## config.mk

```make
export PLATFORM = ihp-sg13g2
export DESIGN_NAME = sonar_ping_echo
export DESIGN_NICKNAME = d
export VERILOG_FILES = /design/src/rtl/sonar_ping_echo.sv
export SDC_FILE = /design/constraint.sdc
export NUM_CORES = 1
export LEC_CHECK = 0
export BUFFER_PORTS_ARGS = -buffer_cell sg13g2_buf_2
export CELL_PAD_IN_SITES_DETAIL_PLACEMENT = 1
export CELL_PAD_IN_SITES_GLOBAL_PLACEMENT = 2
export CORE_ASPECT_RATIO = 1.1
export CORE_MARGIN = 17
export CORE_UTILIZATION = 33
export DETAILED_ROUTE_END_ITERATION = 10
export GPL_TIMING_DRIVEN = 0
export PLACE_DENSITY = 0.86
export SYNTH_ARGS = -nofsm -noshare
export SYNTH_HDL_FRONTEND = slang
export SYNTH_SLANG_ARGS = --single-unit
```

## constraint.sdc

```tcl
create_clock -name clk -period 2.09 [get_ports clk]
set_clock_uncertainty 0.05 [all_clocks]
set_input_delay 0.418 -clock clk [delete_from_list [all_inputs] [get_ports clk]]
set_output_delay 0.418 -clock clk [all_outputs]
set_load 0.01 [all_outputs]
```

## src/rtl/sonar_ping_echo.sv

```systemverilog
// sonar_ping_echo: sonar ping/echo controller.
// Emits a tone burst on the speaker, blanks transducer ring-down, then scans the
// filtered sample stream for the first return at or above threshold and reports
// its time of flight (or a timeout when the listen window closes empty).
// Optional feature macro: SONAR_PEAK_HOLD_EN -- when defined, the reported echo is
// the largest sample of the first above-threshold run instead of the first crossing.
module sonar_ping_echo #(
  parameter int unsigned DIV        = 16,
  parameter int unsigned BURST_CYC  = 7,
  parameter int unsigned BLANK_CYC  = 64,
  parameter int unsigned WINDOW_CYC = 40000,
  parameter int unsigned PERIOD_CYC = 65535,
  parameter int unsigned SW         = 21,
  parameter int unsigned TW         = 16
) (
  input  logic                 clk,
  input  logic                 reset,
  input  logic                 start_i,
  input  logic                 auto_en_i,
  input  logic [SW-2:0]        threshold_i,
  input  logic signed [SW-1:0] smp_data_i,
  input  logic                 smp_valid_i,
  output logic                 speaker_o,
  output logic                 tx_active_o,
  output logic                 busy_o,
  output logic                 echo_valid_o,
  output logic [TW-1:0]        echo_time_o,
  output logic [SW-2:0]        echo_peak_o,
  output logic                 timeout_o
);

  localparam int unsigned PW        = (DIV > 2) ? $clog2(DIV) : 1;
  localparam int unsigned HALF      = DIV / 2;
  localparam int unsigned BURST_END = BURST_CYC * DIV - 1;
  localparam int unsigned BLANK_END = BURST_CYC * DIV + BLANK_CYC - 1;
  localparam int unsigned WIN_END   = WINDOW_CYC - 1;
  localparam int unsigned HOLD_END  = PERIOD_CYC - 1;
  localparam logic [SW-1:0] SMP_MIN = {1'b1, {(SW-1){1'b0}}};

  typedef enum logic [2:0] {
    S_IDLE,
    S_BURST,
    S_BLANK,
    S_LISTEN,
    S_HOLD
  } state_t;

  state_t          state_q;
  logic [TW-1:0]   timer_q;
  logic [TW-1:0]   timer_d;
  logic [PW-1:0]   phase_q;
  logic [PW-1:0]   phase_d;
  logic            speaker_q;
  logic            tx_active_q;
  logic            busy_q;
  logic            echo_valid_q;
  logic [TW-1:0]   echo_time_q;
  logic [SW-2:0]   echo_peak_q;
  logic            timeout_q;

  logic [SW-1:0]   smp_neg_c;
  logic [SW-2:0]   mag_c;
  logic            hit_c;
  logic            win_end_c;

`ifdef SONAR_PEAK_HOLD_EN
  logic            pk_act_q;
  logic [SW-2:0]   pk_mag_q;
  logic [TW-1:0]   pk_time_q;
  logic            below_c;
  logic            better_c;
`endif

  // Sample magnitude; the most-negative code has no positive twin, so saturate it.
  always_comb begin
    smp_neg_c = -smp_data_i;
    if (smp_data_i == SMP_MIN) begin
      mag_c = '1;
    end else if (smp_data_i[SW-1]) begin
      mag_c = smp_neg_c[SW-2:0];
    end else begin
      mag_c = smp_data_i[SW-2:0];
    end
  end

  // Crossing / window-end qualifiers and counter successors.
  always_comb begin
    hit_c     = smp_valid_i && (mag_c >= threshold_i);
    win_end_c = (timer_q == TW'(WIN_END));
    timer_d   = timer_q + TW'(1);
    phase_d   = (phase_q == PW'(DIV - 1)) ? '0 : phase_q + PW'(1);
`ifdef SONAR_PEAK_HOLD_EN
    below_c   = smp_valid_i && (mag_c < threshold_i);
    better_c  = hit_c && (mag_c > pk_mag_q);
`endif
  end

  // Ping sequencer: state, timer, tone phase and all registered outputs.
  always_ff @(posedge clk) begin
    if (reset) begin
      state_q      <= S_IDLE;
      timer_q      <= '0;
      phase_q      <= '0;
      speaker_q    <= 1'b0;
      tx_active_q  <= 1'b0;
      busy_q       <= 1'b0;
      echo_valid_q <= 1'b0;
      echo_time_q  <= '0;
      echo_peak_q  <= '0;
      timeout_q    <= 1'b0;
`ifdef SONAR_PEAK_HOLD_EN
      pk_act_q     <= 1'b0;
      pk_mag_q     <= '0;
      pk_time_q    <= '0;
`endif
    end else begin
      echo_valid_q <= 1'b0;
      timeout_q    <= 1'b0;
      if (state_q != S_IDLE) begin
        timer_q <= timer_d;
      end

      case (state_q)
        S_IDLE: begin
          if (start_i || auto_en_i) begin
            state_q     <= S_BURST;
            timer_q     <= '0;
            phase_q     <= '0;
            speaker_q   <= 1'b1;
            tx_active_q <= 1'b1;
            busy_q      <= 1'b1;
`ifdef SONAR_PEAK_HOLD_EN
            pk_act_q    <= 1'b0;
`endif
          end
        end

        S_BURST: begin
          if (timer_q == TW'(BURST_END)) begin
            state_q     <= S_BLANK;
            speaker_q   <= 1'b0;
            tx_active_q <= 1'b0;
          end else begin
            phase_q   <= phase_d;
            speaker_q <= (phase_d < PW'(HALF));
          end
        end

        S_BLANK: begin
          if (timer_q == TW'(BLANK_END)) begin
            state_q <= S_LISTEN;
          end
        end

        S_LISTEN: begin
`ifdef SONAR_PEAK_HOLD_EN
          if (!pk_act_q) begin
            if (hit_c && win_end_c) begin
              echo_valid_q <= 1'b1;
              echo_time_q  <= timer_q;
              echo_peak_q  <= mag_c;
              state_q      <= S_HOLD;
            end else if (hit_c) begin
              pk_act_q  <= 1'b1;
              pk_mag_q  <= mag_c;
              pk_time_q <= timer_q;
            end else if (win_end_c) begin
              timeout_q <= 1'b1;
              state_q   <= S_HOLD;
            end
          end else if (below_c || win_end_c) begin
            // Run ended: report the best sample, including one arriving right now.
            echo_valid_q <= 1'b1;
            echo_time_q  <= better_c ? timer_q : pk_time_q;
            echo_peak_q  <= better_c ? mag_c : pk_mag_q;
            pk_act_q     <= 1'b0;
            state_q      <= S_HOLD;
          end else if (better_c) begin
            pk_mag_q  <= mag_c;
            pk_time_q <= timer_q;
          end
`else
          if (hit_c) begin
            echo_valid_q <= 1'b1;
            echo_time_q  <= timer_q;
            echo_peak_q  <= mag_c;
            state_q      <= S_HOLD;
          end else if (win_end_c) begin
            timeout_q <= 1'b1;
            state_q   <= S_HOLD;
          end
`endif
        end

        S_HOLD: begin
          // >= guards the case where the window already ran past the period end.
          if (timer_q >= TW'(HOLD_END)) begin
            state_q <= S_IDLE;
            busy_q  <= 1'b0;
          end
        end

        default: begin
          state_q <= S_IDLE;
          busy_q  <= 1'b0;
        end
      endcase
    end
  end

  assign speaker_o    = speaker_q;
  assign tx_active_o  = tx_active_q;
  assign busy_o       = busy_q;
  assign echo_valid_o = echo_valid_q;
  assign echo_time_o  = echo_time_q;
  assign echo_peak_o  = echo_peak_q;
  assign timeout_o    = timeout_q;

endmodule
```

## ihp-sg13g2_excerpts/config.mk

```make
# From ihp-sg13g2/config.mk (excerpt)
# The design's config.mk overrides what is set with ?=.
export DONT_USE_CELLS += \
sg13g2_lgcp_1 \
sg13g2_sighold \
sg13g2_slgcp_1 \
sg13g2_dfrbp_2
export MIN_ROUTING_LAYER    ?= Metal2
export MAX_ROUTING_LAYER    ?= Metal5
```

## ihp-sg13g2_excerpts/tech.lef

```lef
# From ihp-sg13g2/lef/sg13g2_tech.lef (excerpt)
LAYER Metal1
  TYPE ROUTING ;
  DIRECTION HORIZONTAL ;
  PITCH 0.42 ;
  WIDTH 0.16 ;
END Metal1
LAYER Metal2
  TYPE ROUTING ;
  DIRECTION VERTICAL ;
  PITCH 0.48 ;
  WIDTH 0.20 ;
END Metal2
LAYER Metal3
  TYPE ROUTING ;
  DIRECTION HORIZONTAL ;
  PITCH 0.42 ;
  WIDTH 0.20 ;
END Metal3
LAYER Metal4
  TYPE ROUTING ;
  DIRECTION VERTICAL ;
  PITCH 0.48 ;
  WIDTH 0.20 ;
END Metal4
LAYER Metal5
  TYPE ROUTING ;
  DIRECTION HORIZONTAL ;
  PITCH 0.42 ;
  WIDTH 0.20 ;
END Metal5
# From ihp-sg13g2/lef/sg13g2_stdcell.lef (excerpt)
SITE CoreSite
  CLASS CORE ;
  SIZE 0.48 BY 3.78 ;
END CoreSite
```

## ihp-sg13g2_excerpts/setRC.tcl

```tcl
# From ihp-sg13g2/setRC.tcl (excerpt)
# Resistance in kohm and capacitance in pF, per um of wire. Final timing uses extracted values instead.
set_layer_rc -layer Metal2 -resistance 2.53519E-03 -capacitance 1.69121E-04
set_layer_rc -layer Metal3 -resistance 1.54329E-03 -capacitance 1.82832E-04
set_layer_rc -layer Metal4 -resistance 6.31424E-04 -capacitance 1.66454E-04
set_layer_rc -layer Metal5 -resistance 6.84051E-04 -capacitance 8.57431E-05
set_wire_rc -signal -resistance 2.07259E-03 -capacitance 1.73072E-04
set_wire_rc -clock -resistance 2.48603E-03 -capacitance 1.44812E-04
```

## ihp-sg13g2_excerpts/cells.lib

```liberty
/* Parts of the Liberty data used for synthesis and timing (excerpt, values as in the source). It
   holds, for a selection of cell families, the type with the most instances after synthesis of run
   1. Some cells of the worst setup path after synthesis of run 1 are included. Delay tables are
   given for some arcs of that path, cut to the rows and columns near its slews and loads.
   Everything else is left out. */
/* ihp-sg13g2/lib/sg13g2_stdcell_typ_1p20V_25C.lib */
library (sg13g2_stdcell_typ_1p20V_25C) {
  delay_model : table_lookup;
  capacitive_load_unit (1,pf);
  leakage_power_unit : "1pW";
  time_unit : "1ns";
  voltage_unit : "1V";
  nom_temperature : 25;
  nom_voltage : 1.2;
  operating_conditions (sg13g2_stdcell_typ_1p20V_25C) {
    process : 1;
    temperature : 25;
    voltage : 1.2;
  }
  lu_table_template (TIMING_DELAY_7x7ds1) {
    variable_1 : input_net_transition;
    variable_2 : total_output_net_capacitance;
  }
  cell (sg13g2_a21oi_1) {
    area : 9.072;
    cell_leakage_power : 114.477;
    pin (Y) {
      direction : "output";
      function : "!((A1*A2)+B1)";
      max_capacitance : 0.3;
    }
    pin (A1) {
      direction : "input";
      capacitance : 0.00301392;
    }
    pin (A2) {
      direction : "input";
      capacitance : 0.00304949;
    }
    pin (B1) {
      direction : "input";
      capacitance : 0.00287829;
    }
  }
  cell (sg13g2_a21oi_2) {
    area : 14.5152;
    pin (Y) {
      direction : "output";
      function : "!((A1*A2)+B1)";
      max_capacitance : 0.6;
      timing () {
        related_pin : "A1";
        timing_sense : negative_unate;
        timing_type : combinational;
        cell_rise (TIMING_DELAY_7x7ds1) {
          index_1 ("0.0186, 0.0966");
          index_2 ("0.001, 0.0468, 0.078");
          values ( \
            "0.0426892, 0.17852, 0.269002", \
            "0.0672979, 0.210893, 0.301835" \
          );
        }
      }
    }
    pin (A1) {
      direction : "input";
      capacitance : 0.00581304;
    }
    pin (A2) {
      direction : "input";
      capacitance : 0.00608028;
    }
    pin (B1) {
      direction : "input";
      capacitance : 0.00564011;
    }
  }
  cell (sg13g2_and2_1) {
    area : 9.072;
    pin (X) {
      direction : "output";
      function : "(A*B)";
      max_capacitance : 0.3;
      timing () {
        related_pin : "A";
        timing_sense : positive_unate;
        timing_type : combinational;
        cell_rise (TIMING_DELAY_7x7ds1) {
          index_1 ("0.0186, 0.0966, 0.174");
          index_2 ("0.001, 0.0234");
          values ( \
            "0.0662975, 0.135082", \
            "0.0984872, 0.168245", \
            "0.119611, 0.190195" \
          );
        }
      }
    }
    pin (A) {
      direction : "input";
      capacitance : 0.00254256;
    }
    pin (B) {
      direction : "input";
      capacitance : 0.00253612;
    }
  }
  cell (sg13g2_buf_16) {
    area : 45.36;
    pin (X) {
      direction : "output";
      function : "A";
      max_capacitance : 4.8;
      timing () {
        related_pin : "A";
        timing_sense : positive_unate;
        timing_type : combinational;
        cell_rise (TIMING_DELAY_7x7ds1) {
          index_1 ("0.0186, 0.0966");
          index_2 ("0.001, 0.3744");
          values ( \
            "0.0559696, 0.129942", \
            "0.09361, 0.168776" \
          );
        }
      }
    }
    pin (A) {
      direction : "input";
      capacitance : 0.0170499;
    }
  }
  cell (sg13g2_dfrbpq_1) {
    area : 48.9888;
    cell_leakage_power : 510.516;
    pin (Q) {
      direction : "output";
      function : "IQ";
      max_capacitance : 0.3;
    }
    pin (CLK) {
      direction : "input";
      capacitance : 0.00276968;
    }
    pin (D) {
      direction : "input";
      capacitance : 0.00141962;
    }
    pin (RESET_B) {
      direction : "input";
      capacitance : 0.00508666;
    }
    ff (IQ,IQN) {
      clear : "RESET_B'";
      clocked_on : "CLK";
      next_state : "D";
    }
  }
  cell (sg13g2_nand2_1) {
    area : 7.2576;
    cell_leakage_power : 81.2456;
    pin (Y) {
      direction : "output";
      function : "!(A*B)";
      max_capacitance : 0.3;
    }
    pin (A) {
      direction : "input";
      capacitance : 0.00288593;
    }
    pin (B) {
      direction : "input";
      capacitance : 0.00297812;
    }
  }
  cell (sg13g2_nand3_1) {
    area : 9.072;
    pin (Y) {
      direction : "output";
      function : "!(A*B*C)";
      max_capacitance : 0.3;
      timing () {
        related_pin : "A";
        timing_sense : negative_unate;
        timing_type : combinational;
        cell_fall (TIMING_DELAY_7x7ds1) {
          index_1 ("0.0186, 0.0966, 0.174");
          index_2 ("0.001, 0.0234, 0.039");
          values ( \
            "0.0439296, 0.180243, 0.273306", \
            "0.0694206, 0.217081, 0.310674", \
            "0.0856332, 0.252329, 0.347774" \
          );
        }
      }
    }
    pin (A) {
      direction : "input";
      capacitance : 0.00287977;
    }
    pin (B) {
      direction : "input";
      capacitance : 0.00300949;
    }
    pin (C) {
      direction : "input";
      capacitance : 0.00297917;
    }
  }
  cell (sg13g2_nor2b_1) {
    area : 9.072;
    cell_leakage_power : 130.258;
    pin (Y) {
      direction : "output";
      function : "!(A+!B_N)";
      max_capacitance : 0.3;
    }
    pin (A) {
      direction : "input";
      capacitance : 0.00292348;
    }
    pin (B_N) {
      direction : "input";
      capacitance : 0.00226593;
    }
  }
  cell (sg13g2_nor4_2) {
    area : 21.7728;
    pin (Y) {
      direction : "output";
      function : "!(A+B+C+D)";
      max_capacitance : 0.6;
      timing () {
        related_pin : "B";
        timing_sense : negative_unate;
        timing_type : combinational;
        cell_rise (TIMING_DELAY_7x7ds1) {
          index_1 ("0.0186, 0.0966");
          index_2 ("0.001, 0.0468, 0.078");
          values ( \
            "0.106402, 0.381209, 0.565723", \
            "0.131772, 0.407908, 0.592791" \
          );
        }
      }
    }
    pin (A) {
      direction : "input";
      capacitance : 0.00575888;
    }
    pin (B) {
      direction : "input";
      capacitance : 0.00571716;
    }
    pin (C) {
      direction : "input";
      capacitance : 0.00567206;
    }
    pin (D) {
      direction : "input";
      capacitance : 0.00553397;
    }
  }
  cell (sg13g2_o21ai_1) {
    area : 9.072;
    cell_leakage_power : 126.64;
    pin (Y) {
      direction : "output";
      function : "!((A1+A2)*B1)";
      max_capacitance : 0.3;
      timing () {
        related_pin : "A1";
        timing_sense : negative_unate;
        timing_type : combinational;
        cell_fall (TIMING_DELAY_7x7ds1) {
          index_1 ("0.0966, 0.174");
          index_2 ("0.001, 0.0234, 0.039");
          values ( \
            "0.0732122, 0.176555, 0.241735", \
            "0.089886, 0.206298, 0.274053" \
          );
        }
      }
    }
    pin (A1) {
      direction : "input";
      capacitance : 0.00337155;
    }
    pin (A2) {
      direction : "input";
      capacitance : 0.0033406;
    }
    pin (B1) {
      direction : "input";
      capacitance : 0.00320963;
    }
  }
  cell (sg13g2_or2_2) {
    area : 10.8864;
    pin (X) {
      direction : "output";
      function : "(A+B)";
      max_capacitance : 0.6;
      timing () {
        related_pin : "A";
        timing_sense : positive_unate;
        timing_type : combinational;
        cell_fall (TIMING_DELAY_7x7ds1) {
          index_1 ("0.0186, 0.0966, 0.174");
          index_2 ("0.001, 0.0468");
          values ( \
            "0.120569, 0.199018", \
            "0.151225, 0.230196", \
            "0.174911, 0.254961" \
          );
        }
      }
    }
    pin (A) {
      direction : "input";
      capacitance : 0.00245609;
    }
    pin (B) {
      direction : "input";
      capacitance : 0.00228363;
    }
  }
}
```

# Word level (Yosys, flattened, before mapping)
# Cells that the tools add are included.
# op_classes
n_reduce_logical,14
mux,25
n_lt_le_gt_ge,3
n_bitwise,2
addsub,3
eq_ne,15
# ops
op,n
two-way mux 16 bit,3
two-way mux 20 bit,2
"== test 21 bit, second input constant",1
>= comparator 20 bit,1
negator 20 bit,1
two-way mux 3 bit,6
"adder 16 x 1 -> 16 bit, second input constant",1
"== test 16 bit, second input constant",1
"== test 16 x 7 -> 1 bit, second input constant",1
"== test 16 x 8 -> 1 bit, second input constant",1
">= comparator 16 bit, second input constant",1
case mux 3 bit (5 select lines),1
two-way mux 4 bit,3
"!= test 2 bit, second input constant",5
AND reduction 3 bit,3
case mux 4 bit (2 select lines),1
"== test 3 x 2 -> 1 bit, second input constant",2
two-way mux 1 bit,6
OR reduction 3 bit,2
AND reduction 5 bit,1
"adder 4 x 1 -> 4 bit, second input constant",1
"== test 4 bit, second input constant",1
"< comparator 4 bit, second input constant",1
case mux 1 bit (2 select lines),2
other kinds (12),14
# totals
ff_bits,64
output_inout_bits,41
inputBits,46
elab_cells,72

# Logic depth before layout (Yosys ltp)
# Gate-level depths: netlist of run 1.
# depth
depth_word,7
mapped_depth,16
depth_no_buf,10

# Worst setup path after synthesis of run 1
# Ideal clock, no wire load.
# synth_path
path_kind,input-to-reg
start,in smp_data_i[1]
end,reg echo_peak_q[12] (netlist: echo_peak_o[12])
path_stages,16
required_time_ps,1918
n_path_buf,6
setup_ps,122
arrival_ps,2102
path_slack_ps,-184
cell_sequence,buf_4 nor4_2 buf_4 and2_1 buf_2 nand3_1 buf_4 a22oi_1 nor4_1 nor4_2 o21ai_1 or2_2 a21oi_2 buf_8 buf_16 mux2_1
# synth_between
elab_chain_len,6
elab_cells_between_ends,7
cone_classes,add/sub (1); order compare (1); eq/ne (1); mux (2); reduce/logical (2)
# synth_rtl
item,line,text
start: declaration,21,"input logic signed [SW-1:0] smp_data_i,"
negator 20 bit,76,smp_neg_c = -smp_data_i;
two-way mux 20 bit,79,end else if (smp_data_i[SW-1]) begin
two-way mux 20 bit (*),77,if (smp_data_i == SMP_MIN) begin
>= comparator 20 bit,88,hit_c = smp_valid_i && (mag_c >= threshold_i);
logical AND 1 bit,88,
AND reduction 2 bit (no source line),--,
end signal: assignment,186,echo_peak_q <= mag_c;
end: declaration,58,logic [SW-2:0] echo_peak_q;
# Mark *: on every way between the ends. The rest lies on a longest branch, timed or not.
# A chain may end at the register's enable or synchronous reset.

# Worst setup path after layout of run 1
# layout_path
start,in smp_data_i[14]
end,reg echo_time_q[12] (netlist: echo_time_o[12])
# layout_between
elab_chain_len,6
elab_cells_between_ends,7
cone_classes,add/sub (1); order compare (1); eq/ne (1); mux (2); reduce/logical (2)
# layout_rtl
item,line,text
negator 20 bit,76,
two-way mux 20 bit,79,
two-way mux 20 bit (*),77,
>= comparator 20 bit (*),88,
logical AND 1 bit (*),88,
AND reduction 2 bit (no source line) (*),--,
end signal: assignment,185,echo_time_q <= timer_q;
end: declaration,57,logic [TW-1:0] echo_time_q;
# Marks and branches as above.

# Use of the excerpt's cells after synthesis of run 1
# synth_cells_by_type
lib_cell,n,area_um2
dfrbpq_1,64,3135.3
nor2b_1,56,508.0
a21oi_1,51,462.7
o21ai_1,45,408.2
nand2_1,42,304.8
nand3_1,29,263.1
and2_1,5,45.4
nor4_2,3,65.3
buf_16,2,90.7
a21oi_2,1,14.5
or2_2,1,10.9
types not in the excerpt (28),348,3797.2
total,647,9106.2

# Slew, load and delay along the worst setup path after synthesis of run 1
# Ideal clock, no wire load.
# synth_launch
path_kind,input-to-reg
input_arrival_ns,0.4180
# synth_path_arcs
lib_cell,pins,edge_in_out,in_slew_ns,fanout,load_cap_pF,arc_delay_ns
buf_4,A -> X,fall -> fall,0.0000,7,0.0220,0.0681
nor4_2,A -> Y,fall -> rise,0.0311,1,0.0039,0.1325
buf_4,A -> X,rise -> rise,0.0953,10,0.0307,0.1365
and2_1,A -> X,rise -> rise,0.0498,1,0.0027,0.0843
buf_2,A -> X,rise -> rise,0.0271,6,0.0178,0.0860
nand3_1,A -> Y,rise -> fall,0.0480,1,0.0036,0.0695
buf_4,A -> X,fall -> fall,0.0685,9,0.0261,0.1039
a22oi_1,B2 -> Y,fall -> rise,0.0361,3,0.0090,0.1027
nor4_1,A -> Y,rise -> fall,0.1149,1,0.0057,0.0842
nor4_2,B -> Y,fall -> rise,0.0562,2,0.0064,0.1511
o21ai_1,A1 -> Y,rise -> fall,0.1180,2,0.0058,0.1005
or2_2,A -> X,fall -> fall,0.0632,4,0.0144,0.1612
a21oi_2,A1 -> Y,fall -> rise,0.0505,1,0.0087,0.0762
buf_8,A -> X,rise -> rise,0.0655,8,0.0652,0.1040
buf_16,A -> X,rise -> rise,0.0471,10,0.0510,0.0797
mux2_1,S -> X,rise -> fall,0.0278,1,0.0014,0.1438
# synth_capture
arrival_ns,2.1020
required_time_ns,1.9182
path_slack_ns,-0.1839

==> results of run 1 <==
sequential cells by signal, summed over array words and instances (netlist names), 3 cells and up:
signal	cells
echo_peak_o	20
timer_q	16
phase_q	4
state_q	3
echo_time_o	16
final cells by class:
class	count	area (um2)
Fill cell	1928	14800
Timing Repair Buffer	149	1590
Buffer	51	657
Clock buffer	17	749
Tie cell	64	464
Multi-Input combinational cell	496	5310
Sequential cell	64	3140
Inverter	32	176
through the flow:
step           util, %  setup WS [ns]  hold slack, ns  std cells  area (um2)
6_report          45.0         -0.248           0.268        873       12100
5_1_grt           45.0         -0.357           0.299        873       12100
4_1_cts           44.2         -0.248           0.278        860       11900
3_5_place_dp      38.9          -1.17           0.269        808       10400
3_3_place_gp      38.1         -0.647           0.256        780       10200
2_1_floorplan        -         -0.183           0.243        710        9600
timing repair:
action,4_1_cts,5_1_grt
endpoints found under the setup margin,42,46
cloned,0,0
setup buffers,44,15
pin swaps,28,22
gates resized for setup,57,16
cells in the mapped netlist (3+ instances only):
library cell,count
a21oi_1,51
a21o_1,14
mux2_1,39
xnor2_1,16
nand2_1,42
nor3_1,21
nand3_1,29
buf_4,11
nor4_2,3
nor2_1,53
nor3_2,3
and2_1,5
o21ai_1,45
a22oi_1,8
inv_1,31
nand3b_1,8
buf_2,6
nor2b_1,56
buf_1,33
nor4_1,16
dfrbpq_1,64
and3_1,11
xor2_1,14
nand4_1,11
a221oi_1,13
nand2b_1,16
or2_1,12
where the power goes:
group / internal [mW] / switching (mW)
clock network: 1.14 / 0.429
registers: 1.75 / 0.0321
logic: 0.277 / 0.380
kinds of logic (layout without fill, tap and decap cells):
logic type / after synthesis / in the layout / synth area share, %
AOI/OAI and AO/OA: 132 / 132 / 14.7
and+or+nand+nor: 295 / 295 / 29.8
DFF: 64 / 64 / 34.4
xor gates and xnor gates: 30 / 30 / 4.78
muxes: 39 / 39 / 7.77
other: 1 / 64 / 0.0797
buffers and inverters: 86 / 249 / 8.43
worst max-delay path by stage:
stage	from	end	slack (ns)	depth (start not counted)
CTS	smp_data_i[0]	echo_time_o[12]$_SDFFE_PP0P_	-0.25	19
global route	smp_data_i[3]	echo_peak_o[17]$_SDFFE_PP0P_	-0.36	18
floorplan	smp_data_i[15]	echo_peak_o[12]$_SDFFE_PP0P_	-0.18	14
global placement	smp_data_i[20]	echo_time_o[2]$_SDFFE_PP0P_	-0.65	14
detailed placement	smp_data_i[0]	echo_peak_o[16]$_SDFFE_PP0P_	-1.17	19
finish	smp_data_i[14]	echo_time_o[12]$_SDFFE_PP0P_	-0.25	16
tightest hold or removal path, stage by stage (launching register included):
cell	delay [ns]
dfrbpq_1	0.18
inv_1	0.04
a221oi_1	0.06
per-layer routing:
metal   GRT usage, %  share of wire, %  vias up
Metal1             -                 -     2679
Metal3          11.3                38      148
Metal5             0             0.012        -
Metal2          22.6                58     2422
Metal4        0.0669               3.1        2
==> flow_metrics.py, run 1 <==
metrics = {
    "outcome": {
        "outcome": "finished with violations",
        "violations": "fanout limit, setup timing",
    },
    "layout": {
        "antenna_cells": 0,
        "final_common_cell": "buf_1",
        "drive_gt1_share_pct": 18.4,
        "final_nets": 921,
        "layout.cells.most_common_list": "buf_1 (86), buf_2 (79), dfrbpq_1 (64), tiehi (64), nor2b_1 (55)",
        "area_growth_pct": 32.7,
    },
    "synthesis": {
        "synth_top_area_share_pct": 34.4,
        "synth_cell_type_count": 39,
        "yosysTopAreaCell": "dfrbpq_1",
        "ys_top_cells_by_area": "dfrbpq_1 (34%), mux2_1 (7.8%), nor2b_1 (5.6%)",
        "ys_seq_elements": 64,
        "ys_seq_area_share_pct": 34.4,
        "syn_inst": 647,
        "ys_dominant_reg_cell": "dfrbpq_1",
        "netlist_area_mm2": 0.00911,
        "ys_warn_count": 1,
        "syn_avg_cell_area_um2": 14.1,
    },
    "sta": {
        "finalHoldViolCount": 0,
        "drv_fanout": 1,
        "fmax_ghz": 0.428,
        "slew_viol_final": 0,
        "finalSetupTns_ns": -8.75,
        "fin_crit_sh_pct": 112,
        "finalSetupViolCount": 41,
        "relSlewSlack_pct": 85.3,
        "rsz0062_at_grt": "true",
        "finalCriticalPeriod_ns": 2.34,
        "worst_slew_pin_slew_ns": 0.369,
        "worst_slack_ns": -0.248,
    },
    "worst_setup_path": {
        "worstSetupStartpointType": "input port",
        "r2r_end": "timer_q[15]$_SDFF_PP0_",
        "crit_type": "in2reg",
        "worst-path-buf-inv": 6,
        "slowest_stage": "nor4_1",
        "rrSetupSlack_ns": 0.12,
        "reg2reg_depth": 12,
        "critPathMaxFanout": 8,
        "arrival_ns": 2.47,
        "cp-end-kind": "register",
        "required_ns": 2.22,
        "max_stage_delay_ns": 0.21,
        "rr_startpoint": "timer_q[1]$_SDFF_PP0_",
        "path_cells": "buf_8 -> nor4_1 -> nand3_1 -> nor3_2 -> buf_2 -> buf_1 -> nor2_1 -> a21o_1 -> nor4_2 -> a221oi_1 -> or2_2 -> a21oi_2 -> buf_8 -> buf_16 -> buf_16 -> mux2_1",
        "cp_top_family": "simple AND/OR/NAND/NOR gates",
    },
    "routing": {
        "drt_iter0_drc": 358,
        "wl_per_cell_um": 28.2,
        "metal2Wirelength_mm": 14.4,
        "drt_pass1_iterations": 5,
        "routed_wl_mm": 24.6,
        "drc": 0,
        "ant_nets": 0,
        "routed_via_density": 6.01,
        "vias": 5251,
        "wl_metal4_um": 756,
        "dr_wl_metal3_mm": 9.48,
    },
    "floorplan": {
        "rows": 45,
        "coreArea_mm2": 0.0269,
        "nWellTaps": 0,
        "die_x_um": 192,
        "io_pins": 87,
        "initial_core_util_pct": 33.9,
        "die_y_um": 208,
        "die-area_mm2": 0.0401,
    },
    "global_route": {
        "grt_pass1_wl_mm": 37.3,
        "grt_max_degree": 17,
        "overflow": 0,
        "grt_use_total_pct": 8.18,
        "grt_antenna_before_repair": 0,
        "grt_pass1_vias": 5439,
    },
    "placement": {
        "routabilityCongestion": 0.514,
        "port_buffers": 70,
        "dp_hpwl_mm": 19.3,
    },
    "power": {
        "ir_worst_vdd_v": 0.00678,
        "totalPowerFinal_mw": 4.01,
        "power_density_mw_per_mm2": 332,
        "p_leak_nw": 915,
    },
    "worst_hold_path": {
        "hold_path_depth": 2,
        "hold_path.class": "reg2reg",
        "hp-start": "tx_active_o$_SDFFE_PP0P_",
        "hold_end": "tx_active_o$_SDFFE_PP0P_",
    },
    "clock_tree": {
        "h-tree-depth": 4,
        "cts-root-buf": "buf_8",
        "cts_buffer_depth": 2,
        "cts_tree": "built",
        "cts_made_buffers": 17,
        "clk_pin_slew_ns": 0.03,
        "cts_sinks": 64,
        "cts_hold_buffers": 0,
        "clk_latency_ns": 0.30,
    },
    "job": {
        "cap_violations": 0,
    },
}
Power figures use the tool's default switching activity.
==> run 2, diff against run 1 <==
Settings changed: CAP_MARGIN set to 25, CORE_MARGIN 17 to 35, PLACE_DENSITY 0.86 to 0.84.
==> run 2 against run 1 <==
Effect of this change:
- the run still ends with fanout limit, setup timing unresolved
- final cell count is 0.69% higher
- fmax is 3.2% lower
- sequential power hardly changed
- critical path type unchanged
- critical endpoint is now echo_time_o[6]$_SDFFE_PP0P_
- largest cell class unchanged
- highest routed layer is now Metal4
==> flow_metrics.py, run 2 (synthesized netlist as in run 1, its figures left out) <==
metrics = {
    "layout": {
        "drive_gt1_share_pct": 18.8,
        "final_util_pct": 45.1,
        "final_common_cell": "buf_1",
        "n_fill_cell": 1941,
        "area_growth_pct": 33.0,
        "antenna_cells": 0,
        "final_nets": 927,
        "layout.cells.most_common_list": "buf_1 (93), buf_2 (81), dfrbpq_1 (64), tiehi (64), nor2b_1 (54)",
        "largest_reg_flops": 20,
    },
    "floorplan": {
        "die_y_um": 244,
        "coreArea_mm2": 0.0269,
        "die_x_um": 228,
        "io_pins": 87,
        "initial_core_util_pct": 33.9,
        "die-area_mm2": 0.0558,
        "rows": 45,
        "nWellTaps": 0,
    },
    "sta": {
        "whs_ns": 0.252,
        "relSlewSlack_pct": 85.3,
        "drv_fanout": 1,
        "finalHoldViolCount": 0,
        "finalCriticalPeriod_ns": 2.41,
        "slew_viol_final": 0,
        "rsz0062_at_grt": "true",
        "finalSetupViolCount": 41,
        "worst_slack_ns": -0.324,
        "worst_slew_pin_slew_ns": 0.369,
        "finalSetupTns_ns": -11.64,
        "fin_crit_sh_pct": 116,
        "fmax_ghz": 0.414,
    },
    "worst_setup_path": {
        "required_ns": 2.22,
        "worstSetupStartpointType": "input port",
        "max_stage_delay_ns": 0.21,
        "reg2reg_depth": 12,
        "slowest_stage": "nor4_2",
        "critPathMaxFanout": 8,
        "arrival_ns": 2.54,
        "crit_type": "in2reg",
        "cp-end-kind": "register",
        "path_cells": "buf_4 -> buf_8 -> nor3_2 -> buf_1 -> nand3_1 -> buf_2 -> buf_1 -> nor2_1 -> a221oi_1 -> a21o_1 -> nor4_2 -> o21ai_1 -> or2_2 -> a21oi_2 -> buf_8 -> buf_16 -> buf_16 -> mux2_1",
    },
    "global_route": {
        "grt_pass1_wl_mm": 38.8,
        "grt_max_degree": 17,
        "grt_pass1_vias": 5302,
        "overflow": 0,
        "grt_use_total_pct": 6.18,
        "grt_antenna_before_repair": 0,
    },
    "clock_tree": {
        "cts_hold_buffers": 0,
        "cts_made_buffers": 17,
        "h-tree-depth": 4,
        "cts-root-buf": "buf_8",
        "clk_latency_ns": 0.30,
        "cts_sinks": 64,
        "cts_tree": "built",
        "clk_pin_slew_ns": 0.03,
        "cts_buffer_depth": 2,
    },
    "placement": {
        "port_buffers": 70,
        "dp_hpwl_mm": 20.7,
        "routabilityCongestion": 0.509,
        "place_ws_ns": -1.19,
    },
    "power": {
        "power_density_mw_per_mm2": 332,
        "p_leak_nw": 909,
        "ir_worst_vdd_v": 0.00731,
    },
    "routing": {
        "drt_iter0_drc": 254,
        "ant_nets": 0,
        "routed_via_density": 5.91,
        "routed_wl_mm": 26.0,
        "vias": 5193,
        "drt_pass1_iterations": 4,
        "wl_per_cell_um": 29.6,
        "drc": 0,
    },
    "outcome": {
        "violations": "fanout limit, setup timing",
        "outcome": "finished with violations",
    },
    "worst_hold_path": {
        "hold_path.class": "reg2reg",
        "hold_path_depth": 2,
    },
    "job": {
        "cap_violations": 0,
    },
}
[run 2: changes by cell type in the layout (fill, tap and decap cells not counted), sizes merged]
cell,previous run,this run
buf,217,223
[run 2: worst paths after layout]
path,start,to,slack (ns)
setup / recovery,smp_data_i[10],echo_time_o[6]$_SDFFE_PP0P_,-0.32
hold / removal,tx_active_o$_SDFFE_PP0P_,tx_active_o$_SDFFE_PP0P_,0.25
setup reg to reg,timer_q[0]$_SDFF_PP0_,timer_q[15]$_SDFF_PP0_,0.14
hold reg to reg,tx_active_o$_SDFFE_PP0P_,tx_active_o$_SDFFE_PP0P_,0.25
[run 2: critical path: cells and delay by family]
kind	cells	cell delay [ns]
buf+inv	8	0.74
simple gates	5	0.71
compound gates	4	0.50
mux	1	0.15
[run 2: final cells by class]
type	count	area, um2	area share, %
sequential	64	3140	25.9
timing repair buffer	154	1600	13.2
buffer	52	639	5.27
inverter	32	176	1.45
tie	64	464	3.83
clock buffer	17	749	6.19
multi-input combinational	496	5350	44.1
[run 2: metrics by stage]
| step | std cells | power, mW | area [um2] |
|---|---|---|---|
| 4_1_cts | 868 | 4.03 | 12000 |
| 2_1_floorplan | 710 | 2.19 | 9600 |
| 6_report | 879 | 4.03 | 12100 |
| 5_1_grt | 879 | 4.18 | 12100 |
| 3_3_place_gp | 780 | 2.35 | 10200 |
| 3_5_place_dp | 808 | 2.38 | 10400 |
[run 2: metal layers]
layer	GRT usage (%)	routed length [um]
Metal3	8.62	10100
Metal5	0	0
Metal4	0.0625	774
Metal2	17.0	15100
[run 2: report_power, final]
group          internal [mW]  switching [mW]  total, mW
registers               1.75          0.0174       1.76
clock network           1.14           0.440       1.58
logic                  0.285           0.394      0.679
[run 2: what timing repair did]
action,in CTS,in global routing
setup endpoints to repair,42,48
pin swaps,34,29
gates resized for setup,56,15
setup buffers,51,13
endpoints found under the hold margin,0,0
==> run 3, diff against run 2 <==
--- a/config.mk
+++ b/config.mk
@@ -16,4 +16,5 @@
 export GPL_TIMING_DRIVEN = 0
 export PLACE_DENSITY = 0.84
+export REMOVE_ABC_BUFFERS = 1
 export SYNTH_ARGS = -nofsm -noshare
 export SYNTH_HDL_FRONTEND = slang
--- a/constraint.sdc
+++ b/constraint.sdc
@@ -3,3 +3,3 @@
 set_input_delay 0.418 -clock clk [delete_from_list [all_inputs] [get_ports clk]]
 set_output_delay 0.418 -clock clk [all_outputs]
-set_load 0.01 [all_outputs]
+set_load 0.02 [all_outputs]
==> run 3 against run 2 <==
Effect of this change:
- the flow still finishes with violations (fanout limit, setup timing)
- sequential share of layout area grew 0.28 points
- hold slack gained 0.011 ns
- wire length fell by 2.6%
- largest cell class unchanged
==> flow_metrics.py, run 3 (synthesized netlist as in run 1, its figures left out) <==
metrics = {
    "layout": {
        "antenna_cells": 0,
        "layout.cells.most_common_list": "buf_2 (90), buf_1 (72), dfrbpq_1 (64), tiehi (64), nor2b_1 (55)",
        "finalInstanceArea_mm2": 0.0120,
        "drive_gt1_share_pct": 19.1,
        "final_util_pct": 44.6,
        "final_nets": 908,
        "area_growth_pct": 31.6,
        "largest_reg_flops": 20,
        "final_common_cell": "buf_2",
    },
    "power": {
        "clock_power_share_pct": 39.3,
        "swShare_pct": 21.1,
        "power_density_mw_per_mm2": 335,
        "ir_worst_vdd_v": 0.00356,
        "p_leak_nw": 919,
        "seqPwrFrac_pct": 44.7,
        "totalPowerFinal_mw": 4.01,
        "p_sw_mw": 0.844,
        "intPower_mw": 3.16,
        "combinationalPowerShare_pct": 16.0,
    },
    "floorplan": {
        "nWellTaps": 0,
        "io_pins": 87,
        "coreArea_mm2": 0.0269,
        "initial_core_util_pct": 33.9,
        "die_y_um": 244,
        "die_x_um": 228,
        "rows": 45,
        "die-area_mm2": 0.0558,
    },
    "clock_tree": {
        "clk_latency_ns": 0.29,
        "cts-root-buf": "buf_8",
        "cts_sinks": 64,
        "h-tree-depth": 4,
        "cts_hold_buffers": 0,
        "cts_made_buffers": 17,
        "cts_tree": "built",
        "cts_buffer_depth": 2,
        "clk_pin_slew_ns": 0.03,
    },
    "placement": {
        "routabilityCongestion": 0.521,
        "dp_hpwl_mm": 19.5,
        "port_buffers": 86,
        "dpl_cell_area_mm2": 0.0101,
    },
    "routing": {
        "wl_per_cell_um": 29.5,
        "vias": 5207,
        "drt_iter0_drc": 253,
        "ant_nets": 0,
        "wl_metal4_um": 801,
        "drt_pass1_iterations": 5,
        "dr_wl_metal3_mm": 10.1,
        "metal2Wirelength_mm": 14.4,
        "routed_wl_mm": 25.3,
        "drc": 0,
        "routed_via_density": 6.05,
    },
    "sta": {
        "whs_ns": 0.263,
        "worst_slew_pin_slew_ns": 0.358,
        "fmax_ghz": 0.422,
        "rsz0062_at_grt": "true",
        "finalCriticalPeriod_ns": 2.37,
        "finalSetupViolCount": 41,
        "worst_slack_ns": -0.280,
        "fin_crit_sh_pct": 113,
        "finalSetupTns_ns": -10.36,
        "drv_fanout": 1,
        "slew_viol_final": 0,
        "finalHoldViolCount": 0,
        "relSlewSlack_pct": 85.7,
    },
    "outcome": {
        "outcome": "finished with violations",
        "violations": "fanout limit, setup timing",
    },
    "worst_setup_path": {
        "worstSetupStartpointType": "input port",
        "required_ns": 2.21,
        "critPathMaxFanout": 8,
        "crit_type": "in2reg",
        "cp-end-kind": "register",
        "arrival_ns": 2.49,
    },
    "global_route": {
        "grt_use_total_pct": 5.82,
        "grt_antenna_before_repair": 0,
        "grt_pass1_wl_mm": 37.1,
        "grt_pass1_vias": 5284,
        "overflow": 0,
        "grt_max_degree": 17,
    },
    "job": {
        "cap_violations": 0,
    },
    "worst_hold_path": {
        "hold_path.class": "reg2reg",
    },
}
## run 3: changes by cell type in the layout (fill, tap and decap cells not counted), moves of 2 or more
| cell | before | now |
|---|---|---|
| and3_1 | 11 | 9 |
| and3_2 | 0 | 2 |
| buf_1 | 93 | 72 |
| buf_2 | 81 | 90 |
| buf_4 | 13 | 3 |
| buf_8 | 11 | 13 |
| nand2_1 | 40 | 42 |
| nand2_2 | 3 | 1 |
## run 3: metrics by stage
step | worst slack, ns | instances
floorplan | -0.810 | 656
CTS | -0.141 | 836
global placement | -2.12 | 742
finish | -0.280 | 860
global route | -0.372 | 860
detailed placement | -1.59 | 786
## run 3: cell type report
| type | instances | area, um2 |
|---|---|---|
| tie | 64 | 464 |
| clock buffer | 17 | 749 |
| inverter | 32 | 187 |
| fill | 1923 | 14900 |
| multi-input combinational | 496 | 5330 |
| sequential | 64 | 3140 |
| timing repair buffer | 187 | 2120 |
## run 3: power groups by stage
stage,clock network (mW),registers [mW],logic (mW)
6_report,1.58,1.79,0.641
5_1_grt,1.65,1.80,0.709
4_1_cts,1.61,1.79,0.621
3_5_place_dp,0,1.81,0.561
3_3_place_gp,0,1.80,0.518
2_1_floorplan,0,1.81,0.327
## run 3: path summary, 6_finish.rpt
check | cells after the start | start | endpoint | slack [ns]
hold / removal | 2 | tx_active_o$_SDFFE_PP0P_ | tx_active_o$_SDFFE_PP0P_ | 0.26
setup reg to reg | 9 | timer_q[0]$_SDFF_PP0_ | state_q[0]$_SDFFE_PP0P_ | 0.18
hold reg to reg | 2 | tx_active_o$_SDFFE_PP0P_ | tx_active_o$_SDFFE_PP0P_ | 0.26
setup / recovery | 16 | smp_data_i[1] | echo_time_o[15]$_SDFFE_PP0P_ | -0.28
## run 3: timing repair
| action | CTS | global route |
|---|---|---|
| pin swaps | 24 | 34 |
| resized for setup | 71 | 18 |
| setup endpoints to repair | 41 | 43 |
| setup buffers | 36 | 24 |
## run 3: worst max-delay path, cell delays in order
cell	delay, ns
buf_16	0.06
nor4_2	0.17
buf_2	0.16
buf_1	0.10
nand2_2	0.07
buf_4	0.11
nor4_2	0.16
mux2_1	0.15
nand2_1	0.10
a21oi_1	0.12
nand4_1	0.23
a21o_1	0.20
a21oi_2	0.08
buf_8	0.12
buf_16	0.09
mux2_1	0.15
## run 3: layer usage
layer | share of wire (%) | global-route usage [%]
Metal3 | 40 | 8.38
Metal2 | 57 | 15.7
Metal4 | 3.2 | 0
Metal5 | 0 | 0
